==> src/rtl/dsp_in_pipe_if.sv <==
// Operand-pipe bus for dsp_in_pipe: stage enables, source inputs, mode
// controls and the three output taps with their status flags.
interface dsp_in_pipe_if #(
    parameter int WIDTH     = 18,
    parameter int MAX_DEPTH = 4,
    parameter int DW        = $clog2(MAX_DEPTH + 1)
);
    logic [MAX_DEPTH-1:0] ce;
    logic                 in_sel;
    logic [WIDTH-1:0]     din;
    logic [WIDTH-1:0]     cin;
    logic                 din_valid;
    logic [DW-1:0]        depth;
    logic                 casc_early;
    logic                 mult_tap;
    logic [WIDTH-1:0]     dout;
    logic [WIDTH-1:0]     cout;
    logic [WIDTH-1:0]     mult_out;
    logic                 dout_valid;
    logic                 settled;

    modport master (
        output ce, in_sel, din, cin, din_valid, depth, casc_early, mult_tap,
        input  dout, cout, mult_out, dout_valid, settled
    );

    modport slave (
        input  ce, in_sel, din, cin, din_valid, depth, casc_early, mult_tap,
        output dout, cout, mult_out, dout_valid, settled
    );
endinterface

==> src/rtl/dsp_in_pipe.sv <==
// Run-time-depth operand input pipeline with per-stage enables, valid
// tracking, cascade/multiplier taps and a settle flag after depth changes.
module dsp_in_pipe #(
    parameter int WIDTH     = 18,
    parameter int MAX_DEPTH = 4,
    parameter int DW        = $clog2(MAX_DEPTH + 1)
) (
    input  logic          clk,
    input  logic          rst,
    dsp_in_pipe_if.slave  bus
);
    localparam logic [DW-1:0] MAX_D  = DW'(MAX_DEPTH);
    localparam logic [DW-1:0] ZERO_D = {DW{1'b0}};
    localparam logic [DW-1:0] ONE_D  = DW'(1);

    logic [WIDTH-1:0] sel_s;
    logic             sel_v_s;
    logic [DW-1:0]    d_s;

    logic [WIDTH-1:0] data_r  [1:MAX_DEPTH];
    logic [MAX_DEPTH:1] vld_r;
    logic [WIDTH-1:0] stg_d_s [1:MAX_DEPTH];
    logic [MAX_DEPTH:1] stg_v_s;
    logic [WIDTH-1:0] tap_d_s [0:MAX_DEPTH];
    logic [MAX_DEPTH:0] tap_v_s;

    logic [DW-1:0]    depth_q_r;
    logic [DW-1:0]    cnt_r;
    logic [WIDTH-1:0] dout_s;
    logic [WIDTH-1:0] first_s;

    // Source select and depth clamp
    always_comb begin
        sel_s   = bus.in_sel ? bus.din : bus.cin;
        sel_v_s = bus.din_valid;
        d_s     = (bus.depth > MAX_D) ? MAX_D : bus.depth;
    end

    // Stage inputs: stage 1 takes the source, stage k takes stage k-1
    always_comb begin
        stg_d_s[1] = sel_s;
        stg_v_s[1] = sel_v_s;
        for (int k = 2; k <= MAX_DEPTH; k++) begin
            stg_d_s[k] = data_r[k-1];
            stg_v_s[k] = vld_r[k-1];
        end
    end

    // Register stages; stages beyond the active depth keep shifting too
    always_ff @(posedge clk) begin
        if (rst) begin
            for (int k = 1; k <= MAX_DEPTH; k++) begin
                data_r[k] <= {WIDTH{1'b0}};
            end
            vld_r <= {MAX_DEPTH{1'b0}};
        end else begin
            for (int k = 1; k <= MAX_DEPTH; k++) begin
                if (bus.ce[k-1]) begin
                    data_r[k] <= stg_d_s[k];
                    vld_r[k]  <= stg_v_s[k];
                end
            end
        end
    end

    // Tap table indexed by effective depth; entry 0 is the passthrough
    always_comb begin
        tap_d_s[0] = sel_s;
        tap_v_s[0] = sel_v_s;
        for (int k = 1; k <= MAX_DEPTH; k++) begin
            tap_d_s[k] = data_r[k];
            tap_v_s[k] = vld_r[k];
        end
    end

    // Output taps and settle flag
    always_comb begin
        dout_s         = tap_d_s[d_s];
        first_s        = (d_s == ZERO_D) ? sel_s : data_r[1];
        bus.dout       = dout_s;
        bus.dout_valid = tap_v_s[d_s];
        bus.cout       = bus.casc_early ? first_s : dout_s;
        bus.mult_out   = bus.mult_tap   ? first_s : dout_s;
        bus.settled    = (cnt_r == ZERO_D) && (d_s == depth_q_r);
    end

    // Settle counter: reload on a depth change, count down on ce[0]
    always_ff @(posedge clk) begin
        if (rst) begin
            depth_q_r <= ZERO_D;
            cnt_r     <= ZERO_D;
        end else begin
            depth_q_r <= d_s;
            if (d_s != depth_q_r) begin
                cnt_r <= d_s;
            end else if (bus.ce[0] && (cnt_r != ZERO_D)) begin
                cnt_r <= cnt_r - ONE_D;
            end else begin
                cnt_r <= cnt_r;
            end
        end
    end
endmodule

==> src/flat_wrapper.sv <==
// flat-port wrapper written by rule: the top's interface ports become plain ports
module dsp_in_pipe_flat 
#(
    parameter int WIDTH     = 18,
    parameter int MAX_DEPTH = 4,
    parameter int DW        = $clog2(MAX_DEPTH + 1)
)
  (clk, rst, bus_ce, bus_in_sel, bus_din, bus_cin, bus_din_valid, bus_depth, bus_casc_early, bus_mult_tap, bus_dout, bus_cout, bus_mult_out, bus_dout_valid, bus_settled);
  dsp_in_pipe_if #(.WIDTH(WIDTH), .MAX_DEPTH(MAX_DEPTH), .DW(DW)) bus_i ();
  input  logic clk;
  input  logic rst;
  input wire logic [$bits(bus_i.ce)-1:0] bus_ce;
  input wire logic [$bits(bus_i.in_sel)-1:0] bus_in_sel;
  input wire logic [$bits(bus_i.din)-1:0] bus_din;
  input wire logic [$bits(bus_i.cin)-1:0] bus_cin;
  input wire logic [$bits(bus_i.din_valid)-1:0] bus_din_valid;
  input wire logic [$bits(bus_i.depth)-1:0] bus_depth;
  input wire logic [$bits(bus_i.casc_early)-1:0] bus_casc_early;
  input wire logic [$bits(bus_i.mult_tap)-1:0] bus_mult_tap;
  output wire logic [$bits(bus_i.dout)-1:0] bus_dout;
  output wire logic [$bits(bus_i.cout)-1:0] bus_cout;
  output wire logic [$bits(bus_i.mult_out)-1:0] bus_mult_out;
  output wire logic [$bits(bus_i.dout_valid)-1:0] bus_dout_valid;
  output wire logic [$bits(bus_i.settled)-1:0] bus_settled;
  assign bus_i.ce = bus_ce;
  assign bus_i.in_sel = bus_in_sel;
  assign bus_i.din = bus_din;
  assign bus_i.cin = bus_cin;
  assign bus_i.din_valid = bus_din_valid;
  assign bus_i.depth = bus_depth;
  assign bus_i.casc_early = bus_casc_early;
  assign bus_i.mult_tap = bus_mult_tap;
  assign bus_dout = bus_i.dout;
  assign bus_cout = bus_i.cout;
  assign bus_mult_out = bus_i.mult_out;
  assign bus_dout_valid = bus_i.dout_valid;
  assign bus_settled = bus_i.settled;
  dsp_in_pipe #(.WIDTH(WIDTH), .MAX_DEPTH(MAX_DEPTH), .DW(DW)) u_core (.clk(clk), .rst(rst), .bus(bus_i));
endmodule
==> config.mk <==
export PLATFORM = asap7
export DESIGN_NAME = dsp_in_pipe_flat
export DESIGN_NICKNAME = d
export VERILOG_FILES = /design/src/rtl/dsp_in_pipe_if.sv /design/src/rtl/dsp_in_pipe.sv /design/src/flat_wrapper.sv
export SDC_FILE = /design/constraint.sdc
export NUM_CORES = 1
export LEC_CHECK = 0
export ABC_AREA = 1
export ABC_CLOCK_PERIOD_IN_PS = 260
export BUFFER_PORTS_ARGS = -buffer_cell BUFx2_ASAP7_75t_R
export CORE_MARGIN = 1.5
export CORE_UTILIZATION = 53
export CORNER = BC
export CTS_BUF_LIST = BUFx8_ASAP7_75t_R
export DETAILED_ROUTE_END_ITERATION = 10
export GPL_TIMING_DRIVEN = 0
export PLACE_DENSITY = 0.77
export SYNTH_ARGS = -nofsm -noshare
export SYNTH_HDL_FRONTEND = slang
export SYNTH_SLANG_ARGS = --single-unit
==> constraint.sdc <==
# times in ps, capacitances in fF
create_clock -name clk -period 260 [get_ports clk]
set_input_delay 26 -clock clk [delete_from_list [all_inputs] [get_ports clk]]
set_output_delay 26 -clock clk [all_outputs]
set_load 1 [all_outputs]
==> metrics.yaml, run 1 <==
grt_first_pass_wirelength_um: 3070
ctsHoldBuffers: 1
wire_per_inst_um: 2.21
worst_pin_slew_ps: 75.2
cts_tree: "built"
netlist_area_um2: 80.2
p_sw_share_pct: 31.3
viasPerCell: 7.10
synth_simple_gate_area_share_pct: 20.0
synth_fa_ha_area_share_pct: 0
holdPathEnd: "u_core.depth_q_r[1]$_SDFF_PP0_"
reg2reg_depth: 5
drive_gt1_share_pct: 27.4
clk_latency_ps: 41
powerDensity_nw_per_um2: 13400
routed_wl_um: 1980
synth_comb_area_leader: "compound AO/OA/AOI/OAI gates"
synth.avg_cell_area_um2: 0.117
clkSinkCount: 82
period_minus_slack_ps: 208
internal_power_mw: 0.854
r2r-start: "u_core.cnt_r[0]$_SDFFE_PP0P_"
finalMaxSlewViolations: 0
die_h_um: 15.3
worst_setup_path_start_kind: "input pin"
yosys-top-cells-area: "DFFHQNx1, AOI21x1, AO22x1"
final.setup.tns_ps: 0
r2r-end: "u_core.cnt_r[0]$_SDFFE_PP0P_"
seq_area_um2: 23.9
fillers: 798
worstHoldStart: "rst"
dp_cells: 877
finalCritPeriodShare_pct: 80.1
grtUsageTotal_pct: 10.5
reg2reg_setup_slack_ps: 125
globalplace.congestion: 0.583
num_vias: 6345
run_status: "completed"
synthDominantCellAreaShare_pct: 29.8
required_ps: 234
first_global_vias: 6072
arrival_ps: 182
rsz0062_at_grt: "false"
post-dp-hpwl_um: 1530
drv_cap: 0
synth_top_cell_by_area: "DFFHQNx1"
power_frac_seq_pct: 41.1
holdWs_ps: 5.72
drc: 0
cts-root-buf: "BUFx8"
multi_input_area_um2: 46.1
io_pins: 105
synth-xor-area-share_pct: 0.600
nets: 848
drt_first_pass_iters: 3
synth_nets: 736
cts_buffers: 9
ant_nets: 0
grt_max_degree: 13
syn_inst: 687
h-tree-depth: 3
pwr-share-clk_pct: 30.7
core_um2: 149
postCtsSetupBuffers: 0
clk_pin_slew_ps: 12
worstSetupPathType: "in -> out"
setup.worst_path.end_class: "primary output"
cp_max_fo: 10
place.port_buffers: 100
power_leakage_nw: 52.1
hp-class: "in -> reg"
drt_iter0_drc: 103
setup_viol: 0
skew_ps: 2.19
dieWidth_um: 15.3
max-vdd-ir-drop_uv: 4050
grt.overflow.total: 0
area_growth_syn_to_layout_pct: 15.3
die_area_um2: 234
initial_core_util_pct: 53.9
synth-warning-count: 3
post_cts_resized: 0
yosys.cell_types.count: 29
std_cell_rows: 45
synth_compound_area_share_pct: 36.9
combPwrFrac_pct: 28.1
slew_headroom_pct: 76.5
n_antenna_cell: 0
ys_ff_latch: 82
clock_path_buffers: 2
p_sw_mw: 0.389
holdPathStages: 2
yosysSeqAreaShare_pct: 29.8
final_cells: 894
fmax_mhz: 4800
hold_viol: 0
==> stage by stage <==
stage	power [mW]	setup slack [ps]	utilization, %	area (um2)
CTS	1.24	54.0	62.1	92.5
global route	1.27	46.9	62.1	92.5
global placement	0.871	55.7	60.5	90.1
floorplan	0.788	93.0	-	80.2
finish	1.24	51.6	62.1	92.5
detailed placement	0.875	54.2	60.5	90.1
==> layout by cell type, fill, tap and decap left out, types with 2 or more instances in the layout <==
master | Yosys | layout
NAND2x1 | 63 | 63
BUFx4 | 2 | 2
AO21x1 | 20 | 20
NAND2x2 | 13 | 13
BUFx12f | 2 | 2
BUFx3 | 7 | 7
XNOR2x2 | 2 | 2
DFFHQNx1 | 82 | 82
INVx2 | 1 | 3
AO22x1 | 58 | 58
OAI21x1 | 61 | 61
AND2x2 | 25 | 25
NOR2x1 | 48 | 48
OA21x2 | 2 | 2
BUFx8 | 0 | 12
OR2x2 | 18 | 18
AOI21x1 | 93 | 93
AO32x1 | 18 | 18
BUFx6f | 4 | 4
INVx1 | 137 | 139
BUFx2 | 22 | 123
==> final cells by class <==
type / instances / share of cell area [%]
clock inverter: 4 / 0.221
inverter: 141 / 7.03
timing repair buffer: 101 / 7.96
buffer: 38 / 3.94
clock buffer: 12 / 2.27
tap: 90 / 2.84
sequential: 82 / 25.9
multi-input combinational: 426 / 49.9
==> worst max path at each step <==
| stage | cells after the start | startpoint | endpoint | slack, ps |
|---|---|---|---|---|
| final | 9 | bus_depth[1] | bus_cout[10] | 52 |
| after global routing | 9 | bus_depth[1] | bus_mult_out[15] | 47 |
| after CTS | 9 | bus_depth[1] | bus_mult_out[3] | 54 |
| after detailed placement | 9 | bus_depth[1] | bus_mult_out[3] | 54 |
| after global placement | 9 | bus_depth[1] | bus_cout[3] | 56 |
| after floorplan | 9 | bus_depth[0] | bus_cout[15] | 93 |
==> synthesized netlist by cell type <==
| master | number |
|---|---|
| INVx6 | 1 |
| XOR2x2 | 1 |
| XNOR2x2 | 2 |
| AO21x1 | 20 |
| AO22x1 | 58 |
| OR2x2 | 18 |
| BUFx2 | 22 |
| AO32x1 | 18 |
| INVx8 | 1 |
| OA21x2 | 2 |
| BUFx4 | 2 |
| NOR3x1 | 1 |
| NAND3x1 | 1 |
| OAI21x1 | 61 |
| NAND2x2 | 13 |
| INVx1 | 137 |
| AOI21x1 | 93 |
| BUFx6f | 4 |
| BUFx3 | 7 |
| AND2x2 | 25 |
| BUFx12f | 2 |
| BUFx4f | 1 |
| DFFHQNx1 | 82 |
| NAND2x1 | 63 |
| INVx2 | 1 |
| INVx11 | 1 |
| NOR2x1 | 48 |
| NOR2x2 | 1 |
| AND3x4 | 1 |
==> flip-flops by register name, indices dropped and copies added (netlist names) <==
name and cells:
u_core.depth_q_r 3, u_core.cnt_r 3, u_core.data_r 72, u_core.vld_r 4
==> power by group through the flow <==
stage	clock network [mW]	registers [mW]	logic, mW
after global placement	0	0.526	0.346
after global routing	0.395	0.512	0.365
final	0.382	0.511	0.350
after detailed placement	0	0.526	0.349
after CTS	0.382	0.512	0.350
after floorplan	0	0.525	0.263
==> worst max-delay path, cell delays in order <==
cell	delay [ps]
BUFx2	16
INVx1	11
BUFx2	27
BUFx3	26
AO21x1	16
OAI21x1	9
OAI21x1	20
AOI21x1	10
BUFx2	17
==> routing by layer <==
| layer | up-vias | wire (um) | track usage, % |
|---|---|---|---|
| M1 | 2458 | - | - |
| M2 | 3418 | 721 | 22.0 |
| M3 | 400 | 1020 | 22.6 |
| M4 | 69 | 174 | 2.98 |
| M5 | 0 | 65 | 2.92 |
| M6 | 0 | 0 | 0 |
| M7 | - | 0 | 0 |
==> kinds of logic after synthesis <==
group	after synthesis
AOI/OAI and AO/OA	252
xor gates and xnor gates	3
buffers and inverters	179
DFF	82
and+or+nand+nor	171
No activity file was read; power rests on OpenSTA's default activity.
==> run 2, diff against run 1 <==
Settings changed: ABC_CLOCK_PERIOD_IN_PS 260 to 195.
Clock period 260 ps to 195 ps, I/O delays scaled along.
==> run 2 against run 1 <==
  * Die area did not move
  * Flip-flop and latch count unchanged
  * Clock skew increased by 0.073 ps
  * Clock-buffer cell count is the same
  * Non-clock buffer count increased by 11
  * Critical path depth increased by 1
  * Worst hold slack gained 0.30 ps
  * Routed wire length is 0.45% higher
  * Sequential power up 33%
==> metrics.yaml, run 2 (synthesis results as in run 1) <==
slew_headroom_pct: 76.4  # -0.092 points
finalCritPeriodShare_pct: 97.0
clkSinkCount: 82  # unchanged
dr_wl_m3_um: 1030  # +1.4%
crit_family: "buffers and inverters"
grt.m3_usage_pct: 22.6  # +0.039 points
core_um2: 149  # unchanged
reg_top3: "u_core.data_r (72), u_core.vld_r (4)"
area_growth_syn_to_layout_pct: 16.7
clk_pin_slew_ps: 13  # about the same
grt_first_pass_wirelength_um: 3080  # +0.16%
n_antenna_cell: 0  # unchanged
nets: 859  # +1.3%
arrival_ps: 170  # -13 ps
first_global_vias: 6088  # +0.26%
routed_wl_um: 1990  # +0.45%
setup_ws_ps: 5.88  # -45.8 ps
worstHoldStart: "bus_din_valid"
preCtsSetupSlack_ps: 2.19  # -52.0 ps
std_cell_rows: 45  # unchanged
cts_buffers: 9  # unchanged
drive_gt1_share_pct: 28.8  # +1.5 points
cts-root-buf: "BUFx8"
io_pins: 105  # unchanged
run_status: "completed"
final.setup.tns_ps: 0  # unchanged
layout_common_cells: "INVx1, BUFx2, AOI21x1"
final_cells: 905  # +1.2%
cpPeakStageDelay_ps: 22  # -6 ps
required_ps: 176  # -59 ps
grtUsagem2_pct: 22.1  # +0.093 points
clock_path_buffers: 2  # unchanged
fmax_mhz: 5290
powerDensity_nw_per_um2: 17800  # +33%
worst_pin_slew_ps: 75.5  # +0.294 ps
holdPathStages: 3  # +1
grtUsageTotal_pct: 10.5  # +0.012 points
critPathBufInv: 6  # +1
gr-max-usage-layer: "M3"
final_cell_area_um2: 93.6  # +1.2%
power_leakage_nw: 53.2  # +2.1%
dieWidth_um: 15.3  # unchanged
drv_cap: 0  # unchanged
die_area_um2: 234  # unchanged
largest_register_ffs: 72  # unchanged
drc: 0  # unchanged
h-tree-depth: 3  # unchanged
setup.worst_path.end_class: "primary output"
r2r-start: "u_core.cnt_r[0]$_SDFFE_PP0P_"
slowest_stage: "AND3x4"
cts_tree: "built"
grt_max_degree: 13  # unchanged
fillers: 798  # unchanged
post-dp-hpwl_um: 1530  # unchanged
place.port_buffers: 100  # unchanged
use_m4_pct: 2.90  # -0.085 points
reg2reg_setup_slack_ps: 60  # -65 ps
skew_ps: 2.26  # +0.0735 ps
top_register: "u_core.data_r"
r2r-end: "u_core.cnt_r[0]$_SDFFE_PP0P_"
dp_cells: 877  # unchanged
reg2reg_depth: 5  # unchanged
drt_iter0_drc: 93  # -9.7%
p_total_mw: 1.67  # +34%
final_util_pct: 62.8  # +0.71 points
holdWs_ps: 6.02  # +0.301 ps
hold_viol: 0  # unchanged
drt_first_pass_iters: 5  # +2
num_vias: 6388  # +0.68%
holdPathEnd: "u_core.vld_r[1]$_SDFFE_PP0P_"
wire_per_inst_um: 2.20  # -0.77%
cp_max_fo: 10  # unchanged
globalplace.congestion: 0.583  # unchanged
period_minus_slack_ps: 189
die_h_um: 15.3  # unchanged
ant_nets: 0  # unchanged
layout_commonest_cell: "INVx1"
crit_chain: "BUFx2 -> INVx2 -> AND3x4 -> BUFx12f -> INVx11 -> BUFx12f -> NAND2x2 -> AOI21x1 -> AOI21x1 -> BUFx2"
worstSetupPathType: "in -> out"
worst_setup_path_start_kind: "input pin"
clk_latency_ps: 41  # about the same
finalMaxSlewViolations: 0  # unchanged
initial_core_util_pct: 53.9  # unchanged
rsz0062_at_grt: "true"
setup_viol: 0  # unchanged
viasPerCell: 7.06  # -0.55%
hp-class: "in -> reg"
route.m4.wl_um: 178  # +2.3%
max-vdd-ir-drop_uv: 5440  # +34%
place_area_um2: 90.1  # unchanged
wl_m2_um: 710  # -1.5%
grt.overflow.total: 0  # unchanged
-- run 2: cell types whose count changed in the layout (fill, tap and decap cells not counted), sizes merged --
cell  delta
BUF     +11
-- run 2: final cells by class --
type | count | area (um2) | share of cell area (%)
multi-input combinational | 426 | 46.1 | 49.3
tap | 90 | 2.62 | 2.81
buffer | 38 | 3.69 | 3.94
clock inverter | 4 | 0.204 | 0.218
timing repair buffer | 112 | 8.33 | 8.90
clock buffer | 12 | 2.10 | 2.24
inverter | 141 | 6.56 | 7.01
sequential | 82 | 23.9 | 25.6
-- run 2: metal layers --
layer | share of wire (%) | up-vias
M1 | - | 2480
M2 | 36 | 3436
M3 | 52 | 398
M4 | 9.0 | 74
M5 | 3.3 | 0
M6 | 0 | 0
M7 | 0 | -
-- run 2: worst min-delay path: stages --
cell and delay [ps]:
BUFx2 10, BUFx2 14, AO22x1 14
-- run 2: worst max path at each step --
| stage | startpoint | end | slack [ps] | depth (start not counted) |
|---|---|---|---|---|
| after global routing | u_core.data_r[0][26]$_SDFFCE_PN0P_ | bus_cout[8] | -0.6 | 6 |
| after floorplan | bus_depth[0] | bus_cout[15] | 41 | 9 |
| after detailed placement | bus_depth[1] | bus_mult_out[3] | 2 | 9 |
| after global placement | bus_depth[1] | bus_cout[3] | 4 | 9 |
| final | bus_depth[1] | bus_cout[10] | 6 | 10 |
| after CTS | u_core.data_r[0][31]$_SDFFCE_PN0P_ | bus_cout[13] | 0.9 | 6 |
-- run 2: what timing repair did --
action / in CTS / in global routing
hold endpoints to repair: 4 / 0
setup endpoints to repair: 1 / 40
gates resized for setup: 0 / 7
pin swaps: 0 / 2
hold buffers: 2 / 0
setup buffers: 1 / 9
-- run 2: power breakdown --
part | internal [mW] | switching (mW) | leakage [nW]
Combinational | 0.198 | 0.279 | 37.9
Sequential | 0.665 | 0.0150 | 13.4
Clock | 0.283 | 0.228 | 1.92
==> run 3, diff against run 2 <==
Settings changed: CORE_MARGIN 1.5 to 1.
==> run 3 against run 2 <==
  * Clock power shrank 13%
  * Sequential share of layout area grew 0.060 points
  * Worst hold slack gained 1.0 ps
  * Routed wire length shrank 3.9%
  * Maximum frequency shrank 0.19%
  * Setup slack lost 0.35 ps
  * Die area shrank 13%
==> metrics.yaml, run 3 (synthesis results as in run 1) <==
post-dp-hpwl_um: 1480  # -3.0%
grt.overflow.total: 0  # unchanged
top_register: "u_core.data_r"
route.m4.wl_um: 153  # -14%
arrival_ps: 170  # about the same
hold_viol: 0  # unchanged
dr_wl_m3_um: 1000  # -3.0%
num_vias: 6369  # -0.30%
slew_headroom_pct: 76.7  # +0.30 points
worst_setup_path_start_kind: "flip-flop"
hp-class: "in -> reg"
clk_latency_ps: 41  # about the same
finalMaxSlewViolations: 0  # unchanged
layout_common_cells: "INVx1, BUFx2, AOI21x1"
drt_first_pass_iters: 4  # -1
wire_per_inst_um: 2.11  # -4.1%
dieWidth_um: 14.3  # -6.5%
viasPerCell: 7.02  # -0.52%
required_ps: 176  # about the same
cts-root-buf: "BUFx8"
grtUsageTotal_pct: 11.6  # +1.1 points
routed_wl_um: 1910  # -3.9%
power_leakage_nw: 53.0  # -0.42%
crit_chain: "INVx2 -> OAI21x1 -> NOR2x1 -> OAI21x1 -> AOI21x1 -> BUFx2"
grt_first_pass_wirelength_um: 3020  # -1.9%
final_util_pct: 62.7  # -0.15 points
layout_commonest_cell: "INVx1"
std_cell_rows: 45  # unchanged
largest_register_ffs: 72  # unchanged
slowest_stage: "DFFHQNx1"
cp_max_fo: 3  # -7
globalplace.congestion: 0.598  # +2.6%
clkSinkCount: 82  # unchanged
drt_iter0_drc: 92  # -1.1%
drv_cap: 0  # unchanged
n_antenna_cell: 0  # unchanged
area_growth_syn_to_layout_pct: 16.4
skew_ps: 2.22  # -0.0439 ps
finalCritPeriodShare_pct: 97.2  # +0.18 points
place.port_buffers: 100  # unchanged
cts_tree: "built"
clock_path_buffers: 2  # unchanged
worst_pin_slew_ps: 74.6  # -0.955 ps
ant_nets: 0  # unchanged
max-vdd-ir-drop_uv: 6250  # +15%
cpMostUsedCell: "OAI21x1"
core_um2: 149  # unchanged
io_pins: 105  # unchanged
wl_m2_um: 682  # -3.9%
reg_top3: "u_core.data_r (72), u_core.vld_r (4)"
clk_pin_slew_ps: 12  # about the same
period_minus_slack_ps: 189  # +0.355 ps
die_h_um: 14.3  # -6.5%
first_global_vias: 6246  # +2.6%
initial_core_util_pct: 53.9  # unchanged
grt_max_degree: 13  # unchanged
top_layer: "M5"
setup.worst_path.end_class: "primary output"
setup_viol: 0  # unchanged
drc: 0  # unchanged
final_cells: 907  # +0.22%
rsz0062_at_grt: "true"
cpPeakStageDelay_ps: 47  # +25 ps
final.setup.tns_ps: 0  # unchanged
nets: 861  # +0.23%
die_area_um2: 205  # -13%
fmax_mhz: 5280  # -0.19%
dp_cells: 877  # unchanged
worstSetupPathType: "reg -> out"
cts_buffers: 9  # unchanged
h-tree-depth: 3  # unchanged
powerDensity_nw_per_um2: 17200  # -3.7%
run_status: "completed"
drive_gt1_share_pct: 28.5  # -0.32 points
[run 3: cell types whose count changed in the layout (fill, tap and decap cells not counted), sizes merged]
| cell | before | now |
|---|---|---|
| INV | 145 | 148 |
| BUF | 162 | 161 |
[run 3: cell type report]
type | instances | area [um2]
clock buffer | 9 | 1.57
multi-input combinational | 426 | 46.1
tap | 90 | 2.62
timing repair buffer | 114 | 8.50
clock inverter | 7 | 0.365
fill | 790 | 55.6
sequential | 82 | 23.9
buffer | 38 | 3.69
inverter | 141 | 6.53
[run 3: path summary, 6_finish.rpt]
path | start | endpoint | cells past startpoint | slack (ps)
setup reg to reg | u_core.cnt_r[0]$_SDFFE_PP0P_ | u_core.cnt_r[0]$_SDFFE_PP0P_ | 5 | 59
hold / removal | bus_din_valid | u_core.vld_r[1]$_SDFFE_PP0P_ | 3 | 7
setup / recovery | u_core.data_r[0][34]$_SDFFCE_PN0P_ | bus_mult_out[16] | 6 | 6
hold reg to reg | u_core.data_r[0][45]$_SDFFCE_PN0P_ | u_core.data_r[0][63]$_SDFFCE_PN0P_ | 2 | 45
[run 3: routing by layer]
layer	vias up	global-route usage (%)
M7	-	0
M2	3439	23.9
M3	365	25.3
M6	0	0
M5	0	3.59
M1	2484	-
M4	81	2.87
[run 3: worst max-delay path, delay by kind of cell (launching register included)]
kind                   cells  cell delay (ps)
flip-flops                 1               47
AO/OA/AOI/OAI              3               41
buffers and inverters      2               28
AND/OR/NAND/NOR            1               12
[run 3: per-stage QoR]
step                cell area [um2]  setup slack (ps)  hold slack (ps)  total power [mW]
floorplan                      80.2              41.0             22.1              1.05
CTS                            92.2             0.374             6.84              1.60
global placement               90.1              3.94             38.2              1.16
detailed placement             90.1              2.00             38.3              1.17
finish                         93.3              5.52             7.07              1.60
global route                   93.3            0.0676             6.40              1.64
[run 3: repair_timing]
item / 4_1_cts / 5_1_grt
endpoints found under the setup margin: 0 / 38
hold buffers: 2 / 0
gates resized for setup: 0 / 5
setup buffers: 0 / 12
endpoints found under the hold margin: 4 / 0
[run 3: where the power goes]
group / internal (mW) / switching, mW / total [mW] / leakage [nW]
combinational: 0.199 / 0.278 / 0.477 / 38.0
clock: 0.219 / 0.227 / 0.446 / 1.55
sequential: 0.666 / 0.0145 / 0.680 / 13.4
